[config.mk]
export PLATFORM = ihp-sg13g2
export DESIGN_NAME = player_bullet_control
export DESIGN_NICKNAME = d
export VERILOG_FILES = /design/src/rtl/enemies_struct.sv /design/src/rtl/bullet_hit_scan.sv /design/src/rtl/player_bullet_control.sv
export SDC_FILE = /design/constraint.sdc
export NUM_CORES = 1
export LEC_CHECK = 0
export BUFFER_PORTS_ARGS = -buffer_cell sg13g2_buf_1
export CAP_MARGIN = 20
export CORE_AREA = 18 18 431 434
export CTS_BUF_LIST = sg13g2_buf_2 sg13g2_buf_4 sg13g2_buf_8
export DETAILED_ROUTE_END_ITERATION = 8
export DIE_AREA = 0 0 449 452
export PLACE_DENSITY = 0.46
export SYNTH_ARGS = -nofsm -noshare
export SYNTH_HDL_FRONTEND = slang
export SYNTH_SLANG_ARGS = --single-unit
[constraint.sdc]
create_clock -name clk -period 3.3 [get_ports clk]
set_input_delay 0.165 -clock clk [delete_from_list [all_inputs] [get_ports clk]]
set_output_delay 0.165 -clock clk [all_outputs]
set_load 0.005 [all_outputs]
[src/rtl/enemies_struct.sv]
`default_nettype none
// ============================================================================
//  Module      : enemies_struct (package)
//  Description : Shared types for the enemy grid and the player bullet.
//                enemy_t is one grid cell as produced by enemy_control.
//                bullet_state_t is exported so the renderer can read the
//                bullet FSM state.
//  Revision    : 1.0 - initial release
// ============================================================================
package enemies_struct;

  localparam int COORD_W = 12;

  typedef struct packed {
    logic               alive;
    logic [COORD_W-1:0] x;
    logic [COORD_W-1:0] y;
  } enemy_t;

  typedef enum logic [2:0] {
    S_IDLE      = 3'd0,
    S_FLY       = 3'd1,
    S_SCAN      = 3'd2,
    S_HIT_SET   = 3'd3,
    S_HIT_PULSE = 3'd4
  } bullet_state_t;

endpackage
`default_nettype wire

[src/rtl/bullet_hit_scan.sv]
`default_nettype none
// ============================================================================
//  Module      : bullet_hit_scan
//  Description : Row-major index counter over the enemy grid plus the
//                point-in-box test of the bullet tip against the currently
//                indexed enemy.
//  Ports       : clk, rst           - clock, async active-high reset
//                enable, freeze     - sync clear / hold
//                clear, advance     - restart at index 0 / step to next cell
//                bullet_x/bullet_y  - bullet top-left
//                enemies            - live grid
//                hit                - indexed enemy contains the tip
//                done               - index is at the last cell
//                tip_x/tip_y        - bullet tip point
//  Revision    : 1.0 - initial release
// ============================================================================
module bullet_hit_scan
  import enemies_struct::*;
#(
  parameter int NB_ENEMY_Y   = 10,
  parameter int NB_ENEMY_X   = 5,
  parameter int ENEMY_WIDTH  = 60,
  parameter int ENEMY_HEIGHT = 60,
  parameter int BULLET_W     = 4
) (
  input  logic         clk,
  input  logic         rst,
  input  logic         enable,
  input  logic         freeze,
  input  logic         clear,
  input  logic         advance,
  input  logic [11:0]  bullet_x,
  input  logic [11:0]  bullet_y,
  input  enemy_t       enemies [NB_ENEMY_Y][NB_ENEMY_X],
  output logic         hit,
  output logic         done,
  output logic [11:0]  tip_x,
  output logic [11:0]  tip_y
);

  localparam int RW = (NB_ENEMY_Y > 1) ? $clog2(NB_ENEMY_Y) : 1;
  localparam int CW = (NB_ENEMY_X > 1) ? $clog2(NB_ENEMY_X) : 1;
  localparam logic [RW-1:0] c_LAST_R = RW'(NB_ENEMY_Y - 1);
  localparam logic [CW-1:0] c_LAST_C = CW'(NB_ENEMY_X - 1);

  logic [RW-1:0] r_row;
  logic [CW-1:0] r_col;
  enemy_t        w_cell;
  logic [12:0]   w_x_hi;
  logic [12:0]   w_y_hi;

  always_ff @(posedge clk or posedge rst) begin
    if (rst) begin
      r_row <= '0;
      r_col <= '0;
    end else if (!enable) begin
      r_row <= '0;
      r_col <= '0;
    end else if (!freeze) begin
      if (clear) begin
        r_row <= '0;
        r_col <= '0;
      end else if (advance) begin
        if (r_col == c_LAST_C) begin
          r_col <= '0;
          r_row <= r_row + 1'b1;
        end else begin
          r_col <= r_col + 1'b1;
        end
      end
    end
  end

  assign w_cell = enemies[r_row][r_col];
  assign tip_x  = bullet_x + 12'(BULLET_W / 2);
  assign tip_y  = bullet_y;

  // Upper bounds carry one extra bit so boxes near the screen edge do not wrap.
  assign w_x_hi = {1'b0, w_cell.x} + 13'(ENEMY_WIDTH);
  assign w_y_hi = {1'b0, w_cell.y} + 13'(ENEMY_HEIGHT);

  assign hit  = w_cell.alive
              && (w_cell.x <= tip_x) && ({1'b0, tip_x} < w_x_hi)
              && (w_cell.y <= tip_y) && ({1'b0, tip_y} < w_y_hi);
  assign done = (r_row == c_LAST_R) && (r_col == c_LAST_C);

endmodule
`default_nettype wire

[src/rtl/player_bullet_control.sv]
`default_nettype none
// ============================================================================
//  Module      : player_bullet_control
//  Description : Owns the player's single bullet: launch on a fire edge,
//                upward steps on frame ticks, and a one-enemy-per-cycle hit
//                scan after each step. A hit produces kill coordinates and a
//                one-cycle strobe for enemy_control.
//  Ports       : clk, rst, enable, freeze, frame_rate, fire
//                player_x/player_y            - player sprite top-left
//                enemies                      - live enemy grid
//                bullet_x/bullet_y/bullet_active
//                killed_enemy_x/killed_enemy_y, valid_enemy_collision
//  Revision    : 1.0 - initial release
// ============================================================================
module player_bullet_control
  import enemies_struct::*;
#(
  parameter int NB_ENEMY_Y   = 10,
  parameter int NB_ENEMY_X   = 5,
  parameter int ENEMY_WIDTH  = 60,
  parameter int ENEMY_HEIGHT = 60,
  parameter int PLAYER_W     = 40,
  parameter int BULLET_W     = 4,
  parameter int BULLET_H     = 12,
  parameter int BULLET_STEP  = 8,
  parameter int MOVE_DIV     = 1
) (
  input  logic         clk,
  input  logic         rst,
  input  logic         enable,
  input  logic         freeze,
  input  logic         frame_rate,
  input  logic         fire,
  input  logic [11:0]  player_x,
  input  logic [11:0]  player_y,
  input  enemy_t       enemies [NB_ENEMY_Y][NB_ENEMY_X],
  output logic [11:0]  bullet_x,
  output logic [11:0]  bullet_y,
  output logic         bullet_active,
  output logic [11:0]  killed_enemy_x,
  output logic [11:0]  killed_enemy_y,
  output logic         valid_enemy_collision
);

  localparam int SW = (MOVE_DIV > 1) ? $clog2(MOVE_DIV) : 1;
  localparam logic [SW-1:0] c_STEP_LAST = SW'(MOVE_DIV - 1);

  bullet_state_t r_state, w_state_nx;
  logic [SW-1:0] r_step, w_step_nx;
  logic          r_fire_q;
  logic [11:0]   r_bx, w_bx_nx, r_by, w_by_nx, r_kx, w_kx_nx, r_ky, w_ky_nx;
  logic          r_active, w_active_nx, r_strobe, w_strobe_nx;
  logic          w_scan_clear, w_scan_adv;
  logic          w_hit, w_done;
  logic [11:0]   w_tip_x, w_tip_y;
  logic          w_fire_edge;
  logic [12:0]   w_launch_y;

  bullet_hit_scan #(
    .NB_ENEMY_Y   (NB_ENEMY_Y),
    .NB_ENEMY_X   (NB_ENEMY_X),
    .ENEMY_WIDTH  (ENEMY_WIDTH),
    .ENEMY_HEIGHT (ENEMY_HEIGHT),
    .BULLET_W     (BULLET_W)
  ) u_scan (
    .clk      (clk),
    .rst      (rst),
    .enable   (enable),
    .freeze   (freeze),
    .clear    (w_scan_clear),
    .advance  (w_scan_adv),
    .bullet_x (r_bx),
    .bullet_y (r_by),
    .enemies  (enemies),
    .hit      (w_hit),
    .done     (w_done),
    .tip_x    (w_tip_x),
    .tip_y    (w_tip_y)
  );

  assign w_fire_edge = fire && !r_fire_q;
  // Bit 12 set means player_y < BULLET_H: the launch would be off-screen.
  assign w_launch_y  = {1'b0, player_y} - 13'(BULLET_H);

  always_ff @(posedge clk or posedge rst) begin
    if (rst) begin
      r_state  <= S_IDLE;
      r_step   <= '0;
      r_fire_q <= 1'b0;
      r_bx     <= '0;
      r_by     <= '0;
      r_active <= 1'b0;
      r_kx     <= '0;
      r_ky     <= '0;
      r_strobe <= 1'b0;
    end else if (!enable) begin
      r_state  <= S_IDLE;
      r_step   <= '0;
      r_fire_q <= 1'b0;
      r_bx     <= '0;
      r_by     <= '0;
      r_active <= 1'b0;
      r_kx     <= '0;
      r_ky     <= '0;
      r_strobe <= 1'b0;
    end else if (!freeze) begin
      r_state  <= w_state_nx;
      r_step   <= w_step_nx;
      r_fire_q <= fire;
      r_bx     <= w_bx_nx;
      r_by     <= w_by_nx;
      r_active <= w_active_nx;
      r_kx     <= w_kx_nx;
      r_ky     <= w_ky_nx;
      r_strobe <= w_strobe_nx;
    end
  end

  always_comb begin
    w_state_nx   = r_state;
    w_step_nx    = r_step;
    w_bx_nx      = r_bx;
    w_by_nx      = r_by;
    w_active_nx  = r_active;
    w_kx_nx      = r_kx;
    w_ky_nx      = r_ky;
    w_strobe_nx  = 1'b0;
    w_scan_clear = 1'b0;
    w_scan_adv   = 1'b0;
    case (r_state)
      S_IDLE: begin
        if (w_fire_edge && !w_launch_y[12]) begin
          w_bx_nx     = player_x + 12'(PLAYER_W / 2 - BULLET_W / 2);
          w_by_nx     = w_launch_y[11:0];
          w_active_nx = 1'b1;
          w_state_nx  = S_FLY;
        end
      end
      S_FLY: begin
        if (frame_rate) begin
          if (r_step == c_STEP_LAST) begin
            w_step_nx = '0;
            if (r_by <= 12'(BULLET_STEP)) begin
              w_active_nx = 1'b0;
              w_state_nx  = S_IDLE;
            end else begin
              w_by_nx      = r_by - 12'(BULLET_STEP);
              w_scan_clear = 1'b1;
              w_state_nx   = S_SCAN;
            end
          end else begin
            w_step_nx = r_step + 1'b1;
          end
        end
      end
      S_SCAN: begin
        // Coordinates are captured on entry to HIT_SET so they are stable a
        // full cycle before the strobe.
        if (w_hit) begin
          w_kx_nx     = w_tip_x;
          w_ky_nx     = w_tip_y;
          w_active_nx = 1'b0;
          w_state_nx  = S_HIT_SET;
        end else if (w_done) begin
          w_state_nx = S_FLY;
        end else begin
          w_scan_adv = 1'b1;
        end
      end
      S_HIT_SET: begin
        w_strobe_nx = 1'b1;
        w_state_nx  = S_HIT_PULSE;
      end
      S_HIT_PULSE: begin
        w_state_nx = S_IDLE;
      end
      default: begin
        w_state_nx = S_IDLE;
      end
    endcase
  end

  assign bullet_x              = r_bx;
  assign bullet_y              = r_by;
  assign bullet_active         = r_active;
  assign killed_enemy_x        = r_kx;
  assign killed_enemy_y        = r_ky;
  assign valid_enemy_collision = r_strobe;

endmodule
`default_nettype wire

==> results.ini, run 1 <==
[grt]
grt_pass1_wl_um=288000
grt_pass1_vias=25800
grt_start_max_net_pins=17
grt_overflow=0
antenna_found_initial=87
track_usage_pct=14.0

[routing]
drt_iter0_drc=1838
viasPerCell=6.45
wl_per_cell_um=58.4
ant_nets=0
firstDrtPassIters=5
route.detailed.drc=0
wl_metal2_um=105000
vias=25400
wl_metal4_um=8560
finalWirelength_um=230000
wl_metal3_um=114000

[layout]
final_nets=5205
fin_util_pct=26.4
final_area_um2=44900
layoutNonFillerInstCount=3934
fillers=12300
syn_to_final_growth_pct=41.8
layout-drive-gt1-share_pct=9.58

[sta]
post-route-period-util_pct=108
finalCriticalPeriod_ns=3.56
setup_slack_ns=-0.257
slew-limit-headroom_pct=82.9
setup_violations=34
drv_fanout=1
drv_slew=0
fin_worst_skew_ns=0.0153
hold_viol_final=0
worst_pin_slew_ns=0.430
rsz0062_at_grt=yes
max_freq_mhz=281

[status]
status=complete, but fails checks
violations=max-fanout violations, negative setup slack

[logic_synthesis]
yosys_most_used_dff=dfrbpq_1
synthCells=2204
syn_avg_cell_area_um2=14.4
ys_types=39
syn_area_um2=31700
syn_nets=3484
synth-seq-cells=61
yosysSeqAreaShare_pct=9.43
yosysWarningCount=1

[worst_setup_path]
r2r_end=killed_enemy_y[4]$_DFFE_PP0P_
cp.required_ns=3.41
reg2reg_slack_ns=-0.26
crit_path_start_kind=flip-flop
reg2reg_from=u_scan.r_row[0]$_DFFE_PP0P_
arrival_ns=3.67
crit_path_end_kind=flip-flop
cp_max_fo=8
reg2regPathDepth=23
critPathKind=flip-flop to flip-flop

[power]
powerDensity_nw_per_um2=128
power_frac_seq_pct=21.4
comb_power_share_pct=67.8
power.internal_uw=3280
p_leak_uw=7.97
swShare_pct=42.7
p_sw_uw=2450
peakVddDrop_v=0.00414
pwr-share-clk_pct=10.8

[die]
core-area_um2=170000
initial_utilization_pct=18.7
io_pins=1330
die_area_um2=203000
die_h_um=452
die_w_um=449
num_tap_cells=0
rows=109

[clock_tree]
cts_tree=built
htreeDepth=4
clk_latency_ns=0.24
cts_max_path_buffers=2
numCtsBuffers=17
root_buffer=buf_8
path_clk_slew_ns=0.03
cts.sinks=61

[placed_design]
hpwl_um=212000
gp_congestion=0.689
placed_cell_area_um2=43400
dp.cells=3878
io_buffers=1329

[worst_hold_path]
min_path_cells=3
hp-start=fire
hp-class=primary input to flip-flop
hold_end=r_fire_q$_DFFE_PP0P_

[run]
max-cap-violations=0

worst max-delay path by stage:
stage / from / end / slack [ns] / depth (start not counted)
2_1_floorplan: u_scan.r_row[0]$_DFFE_PP0P_ / killed_enemy_x[3]$_DFFE_PP0P_ / 0.36 / 25
3_3_place_gp: u_scan.r_row[2]$_DFFE_PP0P_ / killed_enemy_y[4]$_DFFE_PP0P_ / -0.38 / 22
3_5_place_dp: u_scan.r_row[2]$_DFFE_PP0P_ / killed_enemy_x[7]$_DFFE_PP0P_ / -0.41 / 22
4_1_cts: u_scan.r_row[0]$_DFFE_PP0P_ / u_scan.r_row[2]$_DFFE_PP0P_ / -0.16 / 24
5_1_grt: u_scan.r_row[0]$_DFFE_PP0P_ / u_scan.r_col[1]$_DFFE_PP0P_ / -0.41 / 28
6_report: u_scan.r_row[0]$_DFFE_PP0P_ / killed_enemy_y[4]$_DFFE_PP0P_ / -0.26 / 23
state kept, by name (all words and copies together) (netlist names):
| register | flops |
|---|---|
| valid_enemy_collision | 1 |
| r_state | 3 |
| bullet_active | 1 |
| u_scan.r_col | 3 |
| bullet_y | 12 |
| u_scan.r_row | 4 |
| killed_enemy_x | 12 |
| bullet_x | 12 |
| killed_enemy_y | 12 |
| r_fire_q | 1 |
per-stage QoR:
step	power (uW)	hold WS, ns	worst slack (ns)	setup TNS (ns)
2_1_floorplan	3130	0.276	0.356	0
3_3_place_gp	4970	0.292	-0.378	-11.86
3_5_place_dp	4970	0.298	-0.412	-12.58
4_1_cts	5670	0.118	-0.162	-4.61
5_1_grt	6140	0.125	-0.408	-12.55
6_report	5740	0.135	-0.257	-8.01
layout make-up:
cell class | count | area (um2) | share of cell area (%)
multi-input cells | 1835 | 24100 | 53.7
diodes | 8 | 43.5 | 0.0969
repair buffers | 1972 | 17100 | 38.1
clock buffers | 17 | 401 | 0.892
flip-flops and latches | 61 | 2990 | 6.66
clock inverters | 3 | 16.3 | 0.0363
inverters | 38 | 212 | 0.472
cells in the final DEF (no fill, tap or decap), types with 16 or more instances in the layout:
| master | netlist | final |
|---|---|---|
| or2_1 | 21 | 20 |
| o21ai_1 | 239 | 239 |
| a221oi_1 | 61 | 61 |
| buf_2 | 46 | 114 |
| buf_1 | 77 | 1677 |
| mux2_1 | 230 | 226 |
| inv_1 | 35 | 38 |
| nor2b_1 | 19 | 19 |
| nand3_1 | 73 | 73 |
| and2_1 | 81 | 79 |
| buf_8 | 75 | 125 |
| a21o_1 | 29 | 26 |
| mux4_1 | 157 | 157 |
| dfrbpq_1 | 61 | 60 |
| xor2_1 | 16 | 16 |
| a21oi_1 | 119 | 114 |
| nor3_1 | 37 | 33 |
| nor2_1 | 174 | 166 |
| a22oi_1 | 106 | 106 |
| xnor2_1 | 22 | 22 |
| nand2_1 | 143 | 140 |
| buf_4 | 49 | 63 |
| nand2b_1 | 181 | 179 |
| nand4_1 | 44 | 44 |
power by group through the flow:
| stage | sequential [uW] | combinational, uW | clock [uW] |
|---|---|---|---|
| floorplan | 1170 | 1960 | 0 |
| global placement | 1240 | 3730 | 0 |
| detailed placement | 1240 | 3730 | 0 |
| CTS | 1230 | 3810 | 623 |
| global route | 1240 | 4250 | 653 |
| finish | 1230 | 3900 | 620 |
cells by family (layout without fill, tap and decap cells):
kind of cell	after synthesis	after routing	synth area share, %
flops	61	61	9.43
other cells	0	8	0
simple gates	849	849	23.7
compound gates	561	561	18.2
buf+inv	308	2030	14.9
xor+xnor	38	38	1.74
mux	387	387	32.1
critical path: stages, from the launching register on:
cell	delay [ns]
dfrbpq_2	0.20
buf_8	0.09
buf_8	0.10
buf_4	0.11
o21ai_1	0.32
a221oi_1	0.18
a21o_1	0.14
a221oi_1	0.18
buf_2	0.14
o21ai_1	0.12
buf_8	0.12
nor4_2	0.17
buf_2	0.13
nor2_1	0.05
a221oi_1	0.16
a22oi_1	0.10
nand4_1	0.10
a21oi_2	0.05
nor4_2	0.19
nand4_1	0.17
o21ai_1	0.14
and2_2	0.20
buf_8	0.12
mux2_1	0.15
layer usage:
layer | track usage [%] | vias to the layer above | part of all wire (%)
Metal5 | 0.113 | - | 0.69
Metal4 | 0.301 | 168 | 3.7
Metal3 | 25.4 | 1087 | 50
Metal2 | 30.7 | 12300 | 46
Metal1 | - | 11800 | -
cell usage after synthesis, drive strengths merged (44+ instances only):
cell    instances  area [um2]
buf           270        4500
o21ai         239        2170
mux2          230        4170
nand2b        183        1670
nor2          179        1320
mux4          157        5980
nand2         144        1050
a21oi         126        1180
a22oi         106        1150
and2           81         735
nand3          73         662
a221oi         61         885
dfrbpq         61        2990
nand4          44         479
repair_timing:
action | in CTS | in global routing
cloned | 0 | 0
hold buffers | 0 | 0
pin swaps | 63 | 50
endpoints found under the setup margin | 34 | 34
resized for setup | 87 | 45
setup buffers | 15 | 15
(Power assumes the default switching activity.)
==> inputs of run 2 (changes only) <==
Settings changed: CELL_PAD_IN_SITES_DETAIL_PLACEMENT set to 1, CELL_PAD_IN_SITES_GLOBAL_PLACEMENT set to 1, PLACE_DENSITY 0.46 to 0.58.
==> results.ini, run 2 (synthesized netlist as in run 1, its figures left out) <==
[clock_tree]
htreeDepth=4  ; unchanged
numCtsBuffers=17  ; unchanged
clk_latency_ns=0.24  ; about the same
path_clk_slew_ns=0.04  ; about the same
cts.sinks=61  ; unchanged
cts_tree=built
postCtsHoldBufs=0  ; unchanged
cts_max_path_buffers=2  ; unchanged
root_buffer=buf_8

[routing]
wl_per_cell_um=60.2  ; +3.1%
finalWirelength_um=237000  ; +3.1%
drt_iter0_drc=1883  ; +2.4%
vias=25300  ; -0.18%
viasPerCell=6.44  ; -0.18%
ant_nets=0  ; unchanged
firstDrtPassIters=5  ; unchanged
route.detailed.drc=0  ; unchanged

[sta]
slew-limit-headroom_pct=81.5  ; -1.3 points
max_freq_mhz=267  ; -5.1%
drv_fanout=1  ; unchanged
fin_worst_skew_ns=0.0139  ; -0.00139 ns
hold_viol_final=0  ; unchanged
drv_slew=0  ; unchanged
post-route-period-util_pct=114  ; +5.8 points
rsz0062_at_grt=yes
worst_pin_slew_ns=0.463  ; +0.0332 ns
setup_slack_ns=-0.449  ; -0.193 ns
setup_violations=34  ; unchanged
final.setup.tns_ns=-13.86  ; -5.85 ns
finalCriticalPeriod_ns=3.75  ; +0.193 ns

[layout]
final_common_cell=buf_1
layoutNonFillerInstCount=3934  ; unchanged
multi_input_area_um2=24000  ; -0.47%
fin_util_pct=26.3  ; -0.10 points
seq_area_um2=2990  ; about the same
layout-drive-gt1-share_pct=8.35  ; -1.2 points
fillers=13200  ; +8.0%
final_nets=5205  ; unchanged
mostFrequentLayoutCells=1,699 x buf_1, 239 x o21ai_1, 229 x mux2_1
syn_to_final_growth_pct=41.2

[placed_design]
io_buffers=1329  ; unchanged
dp.cells=3875  ; -0.077%
dp_slack_ns=-0.673  ; -0.261 ns
gp_congestion=0.688  ; -0.16%
hpwl_um=219000  ; +3.2%

[worst_setup_path]
reg2reg_slack_ns=-0.45  ; -0.19 ns
cp_slowest_cell=a221oi_1
path_depth=25  ; +8.7%
endpoint=killed_enemy_y[6]$_DFFE_PP0P_
crit_path_end_kind=flip-flop
cpPeakStageDelay_ns=0.43  ; +0.11 ns
arrival_ns=3.86  ; +0.19 ns
critPathBufInv=9  ; +2
crit_start=u_scan.r_row[0]$_DFFE_PP0P_
crit_path_start_kind=flip-flop
cp_max_fo=8  ; unchanged
critPathKind=flip-flop to flip-flop
r2r_end=killed_enemy_y[6]$_DFFE_PP0P_
reg2reg_from=u_scan.r_row[0]$_DFFE_PP0P_
cp.required_ns=3.41  ; about the same
crit_family=buffers and inverters
reg2regPathDepth=25  ; +8.7%

[die]
initial_utilization_pct=18.7  ; unchanged
die_h_um=452  ; unchanged
rows=109  ; unchanged
num_tap_cells=0  ; unchanged
core-area_um2=170000  ; unchanged
die_w_um=449  ; unchanged
io_pins=1330  ; unchanged
die_area_um2=203000  ; unchanged

[power]
powerDensity_nw_per_um2=128  ; +0.36%
peakVddDrop_v=0.00376  ; -9.3%
p_leak_uw=7.69  ; -3.6%

[grt]
grtUsagemetal3_pct=26.3  ; +0.86 points
grt_pass1_vias=26600  ; +2.9%
grt_overflow=0  ; unchanged
track_usage_pct=14.5  ; +0.47 points
antenna_found_initial=80  ; -8.0%
busiest_layer=Metal2
grt_pass1_wl_um=298000  ; +3.6%
metal4_usage_pct=0.349  ; +0.047 points
grt_use_metal2_pct=31.6  ; +0.83 points
grt_start_max_net_pins=17  ; unchanged

[worst_hold_path]
min_path_cells=3  ; unchanged
hp-class=primary input to flip-flop

[status]
violations=max-fanout violations, negative setup slack
status=complete, but fails checks

[run]
max-cap-violations=0  ; unchanged

## run 2: layer usage
layer / routed length [um] / part of all wire, %
Metal5: 1440 / 0.61
Metal4: 7830 / 3.3
Metal3: 118000 / 50
Metal2: 109000 / 46
## run 2: cell type report
cell class	instances	area share (%)
Antenna cell	8	0.0973
Clock buffer	17	0.896
Clock inverter	3	0.0365
Inverter	38	0.474
Sequential cell	61	6.69
Timing Repair Buffer	1972	38.1
Multi-Input combinational cell	1835	53.7
## run 2: power by group
part / total, uW / internal [uW] / switching (uW)
registers: 1240 / 1130 / 109
clock network: 624 / 377 / 240
logic: 3880 / 1740 / 2140
total: 5740 / 3250 / 2490
## run 2: worst min-delay path, stage by stage
cell and delay [ns]:
buf_1 0.07, nand2b_1 0.05, a21oi_1 0.06
## run 2: timing repair
action                     CTS  global route
setup endpoints to repair   34            34
resized for setup           47            25
setup buffers               16            16
pin swaps                   30            34
## run 2: worst min-delay path by stage
| stage | start | endpoint | slack [ns] |
|---|---|---|---|
| after global routing | fire | r_fire_q$_DFFE_PP0P_ | 0.12 |
| after detailed placement | r_fire_q$_DFFE_PP0P_ | r_fire_q$_DFFE_PP0P_ | 0.31 |
| final | fire | r_fire_q$_DFFE_PP0P_ | 0.15 |
| after floorplan | r_fire_q$_DFFE_PP0P_ | r_fire_q$_DFFE_PP0P_ | 0.28 |
| after global placement | r_fire_q$_DFFE_PP0P_ | r_fire_q$_DFFE_PP0P_ | 0.29 |
| after CTS | fire | r_fire_q$_DFFE_PP0P_ | 0.12 |
## run 2: metrics by stage
step | area [um2] | total power [uW] | hold WS, ns
final | 44800 | 5740 | 0.147
after global routing | 44800 | 6160 | 0.120
after CTS | 44400 | 5730 | 0.122
after detailed placement | 43500 | 5050 | 0.305
after global placement | 43500 | 5010 | 0.288
after floorplan | 31700 | 3130 | 0.276
==> inputs of run 3 (changes only) <==
Settings changed: CTS_CLUSTER_SIZE set to 4, PLACE_DENSITY 0.58 to 0.6.
Clock period 3.3 ns to 3.1 ns, I/O delays scaled along.
==> results.ini, run 3 (synthesized netlist as in run 1, its figures left out) <==
[power]
peakVddDrop_v=0.00945  ; +150%
powerDensity_nw_per_um2=138  ; +7.9%
p_leak_uw=7.65  ; -0.47%

[sta]
drv_fanout=1  ; unchanged
hold_viol_final=0  ; unchanged
max_freq_mhz=278  ; +4.2%
hold_slack_ns=0.131  ; -0.0162 ns
post-route-period-util_pct=116  ; +2.4 points
drv_slew=0  ; unchanged
rsz0062_at_grt=yes
setup_slack_ns=-0.497  ; -0.0472 ns
slew-limit-headroom_pct=81.3  ; -0.29 points
fin_worst_skew_ns=0.00962  ; -0.00432 ns
final.setup.tns_ns=-15.91  ; -2.05 ns
worst_pin_slew_ns=0.470  ; +0.00717 ns
finalCriticalPeriod_ns=3.60  ; -0.153 ns
setup_violations=34  ; unchanged

[clock_tree]
root_buffer=buf_8
path_clk_slew_ns=0.04  ; about the same
cts.sinks=61  ; unchanged
cts_tree=built
clk_latency_ns=0.23  ; about the same
numCtsBuffers=17  ; unchanged
htreeDepth=4  ; unchanged
cts_max_path_buffers=2  ; unchanged

[worst_setup_path]
reg2reg_from=u_scan.r_row[0]$_DFFE_PP0P_
critPathKind=flip-flop to flip-flop
arrival_ns=3.70  ; -0.16 ns
crit_path_end_kind=flip-flop
reg2regPathDepth=27  ; +8.0%
crit_start=u_scan.r_row[0]$_DFFE_PP0P_
crit_path_start_kind=flip-flop
reg2reg_slack_ns=-0.50  ; -0.05 ns
cp.required_ns=3.20  ; -0.21 ns
r2r_end=u_scan.r_col[0]$_DFFE_PP0P_
endpoint=u_scan.r_col[0]$_DFFE_PP0P_
cp_max_fo=8  ; unchanged

[grt]
antenna_found_initial=112  ; +40%
grt_start_max_net_pins=17  ; unchanged
grt_overflow=0  ; unchanged
grt_pass1_wl_um=304000  ; +1.8%
track_usage_pct=14.8  ; +0.30 points
grt_pass1_vias=26600  ; +0.064%

[placed_design]
placed_cell_area_um2=43500  ; about the same
dp_slack_ns=-0.609  ; +0.0635 ns
gp_congestion=0.698  ; +1.5%
hpwl_um=223000  ; +1.8%
io_buffers=1329  ; unchanged

[routing]
route.detailed.drc=0  ; unchanged
ant_nets=0  ; unchanged
wl_per_cell_um=60.9  ; +1.2%
vias=25900  ; +2.3%
viasPerCell=6.53  ; +1.5%
drt_iter0_drc=2084  ; +11%
firstDrtPassIters=5  ; unchanged
finalWirelength_um=241000  ; +2.0%

[die]
die_area_um2=203000  ; unchanged
core-area_um2=170000  ; unchanged
num_tap_cells=0  ; unchanged
die_h_um=452  ; unchanged
die_w_um=449  ; unchanged
initial_utilization_pct=18.7  ; unchanged
io_pins=1330  ; unchanged
rows=109  ; unchanged

[layout]
syn_to_final_growth_pct=44.0
final_nets=5236  ; +0.60%
fin_util_pct=26.9  ; +0.51 points
final_common_cell=buf_1
final_area_um2=45600  ; +1.9%
layout-drive-gt1-share_pct=10.4  ; +2.0 points
mostFrequentLayoutCells=1,691 x buf_1, 239 x o21ai_1, 228 x mux2_1

[status]
status=complete, but fails checks
violations=max-fanout violations, negative setup slack

[run]
max-cap-violations=0  ; unchanged

[worst_hold_path]
hp-class=primary input to flip-flop
min_path_cells=3  ; unchanged

## run 3: changes by cell type in the layout (fill, tap and decap cells not counted), moves of 8 or more
cell,before,now
a21oi_1,117,108
a21oi_2,9,18
buf_1,1699,1691
buf_2,120,132
buf_4,35,56
nor3_1,36,27
nor3_2,2,11
## run 3: routing by layer
layer   vias up  wire, um  track usage [%]  part of all wire [%]
Metal5        -      1700                0                  0.70
Metal4      194      9040            0.433                   3.7
Metal3     1074    121000             27.1                    50
Metal2    12800    110000             32.2                    46
Metal1    11900         -                -                     -
## run 3: worst min-delay path by stage
| stage | from | endpoint |
|---|---|---|
| finish | fire | r_fire_q$_DFFE_PP0P_ |
| global route | fire | r_fire_q$_DFFE_PP0P_ |
| CTS | fire | r_fire_q$_DFFE_PP0P_ |
| detailed placement | r_fire_q$_DFFE_PP0P_ | r_fire_q$_DFFE_PP0P_ |
| global placement | r_fire_q$_DFFE_PP0P_ | r_fire_q$_DFFE_PP0P_ |
| floorplan | fire | r_fire_q$_DFFE_PP0P_ |
## run 3: timing repair
item,in CTS,in global routing
setup buffers,45,23
gates resized for setup,115,53
hold buffers,0,0
setup endpoints to repair,34,34
pin swaps,82,87
## run 3: per-stage QoR
stage	total power, uW	instances
2_1_floorplan	3330	2204
3_3_place_gp	5260	3872
3_5_place_dp	5310	3872
4_1_cts	6180	3937
5_1_grt	6730	3965
6_report	6310	3965
## run 3: power breakdown
group          internal, uW  switching [uW]  total (uW)
clock network           401             264         672
logic                  1960            2380        4340
registers              1200            98.6        1300
total                  3570            2740        6310
## run 3: layout make-up
cell class | count | area (um2)
Inverter | 38 | 216
Clock inverter | 3 | 16.3
Multi-Input combinational cell | 1835 | 24300
Antenna cell | 8 | 43.5
Timing Repair Buffer | 2003 | 17700
Fill cell | 13200 | 124000
Clock buffer | 17 | 401
Sequential cell | 61 | 2990
## run 3: critical path, cell delays in order, from the launching register on
cell      delay [ns]
dfrbpq_2        0.22
buf_16          0.10
buf_16          0.08
buf_8           0.09
buf_8           0.09
buf_8           0.08
mux4_1          0.22
mux2_1          0.12
nand3_1         0.08
and4_1          0.11
a22oi_1         0.23
buf_4           0.19
nand2b_2        0.09
buf_1           0.10
nor4_2          0.15
nor3_2          0.07
nand4_1         0.07
a221oi_1        0.11
nand4_1         0.09
a21oi_1         0.08
nor4_2          0.21
nand4_1         0.17
buf_1           0.11
o21ai_1         0.19
buf_8           0.15
buf_8           0.08
a21oi_2         0.05
o21ai_1         0.10
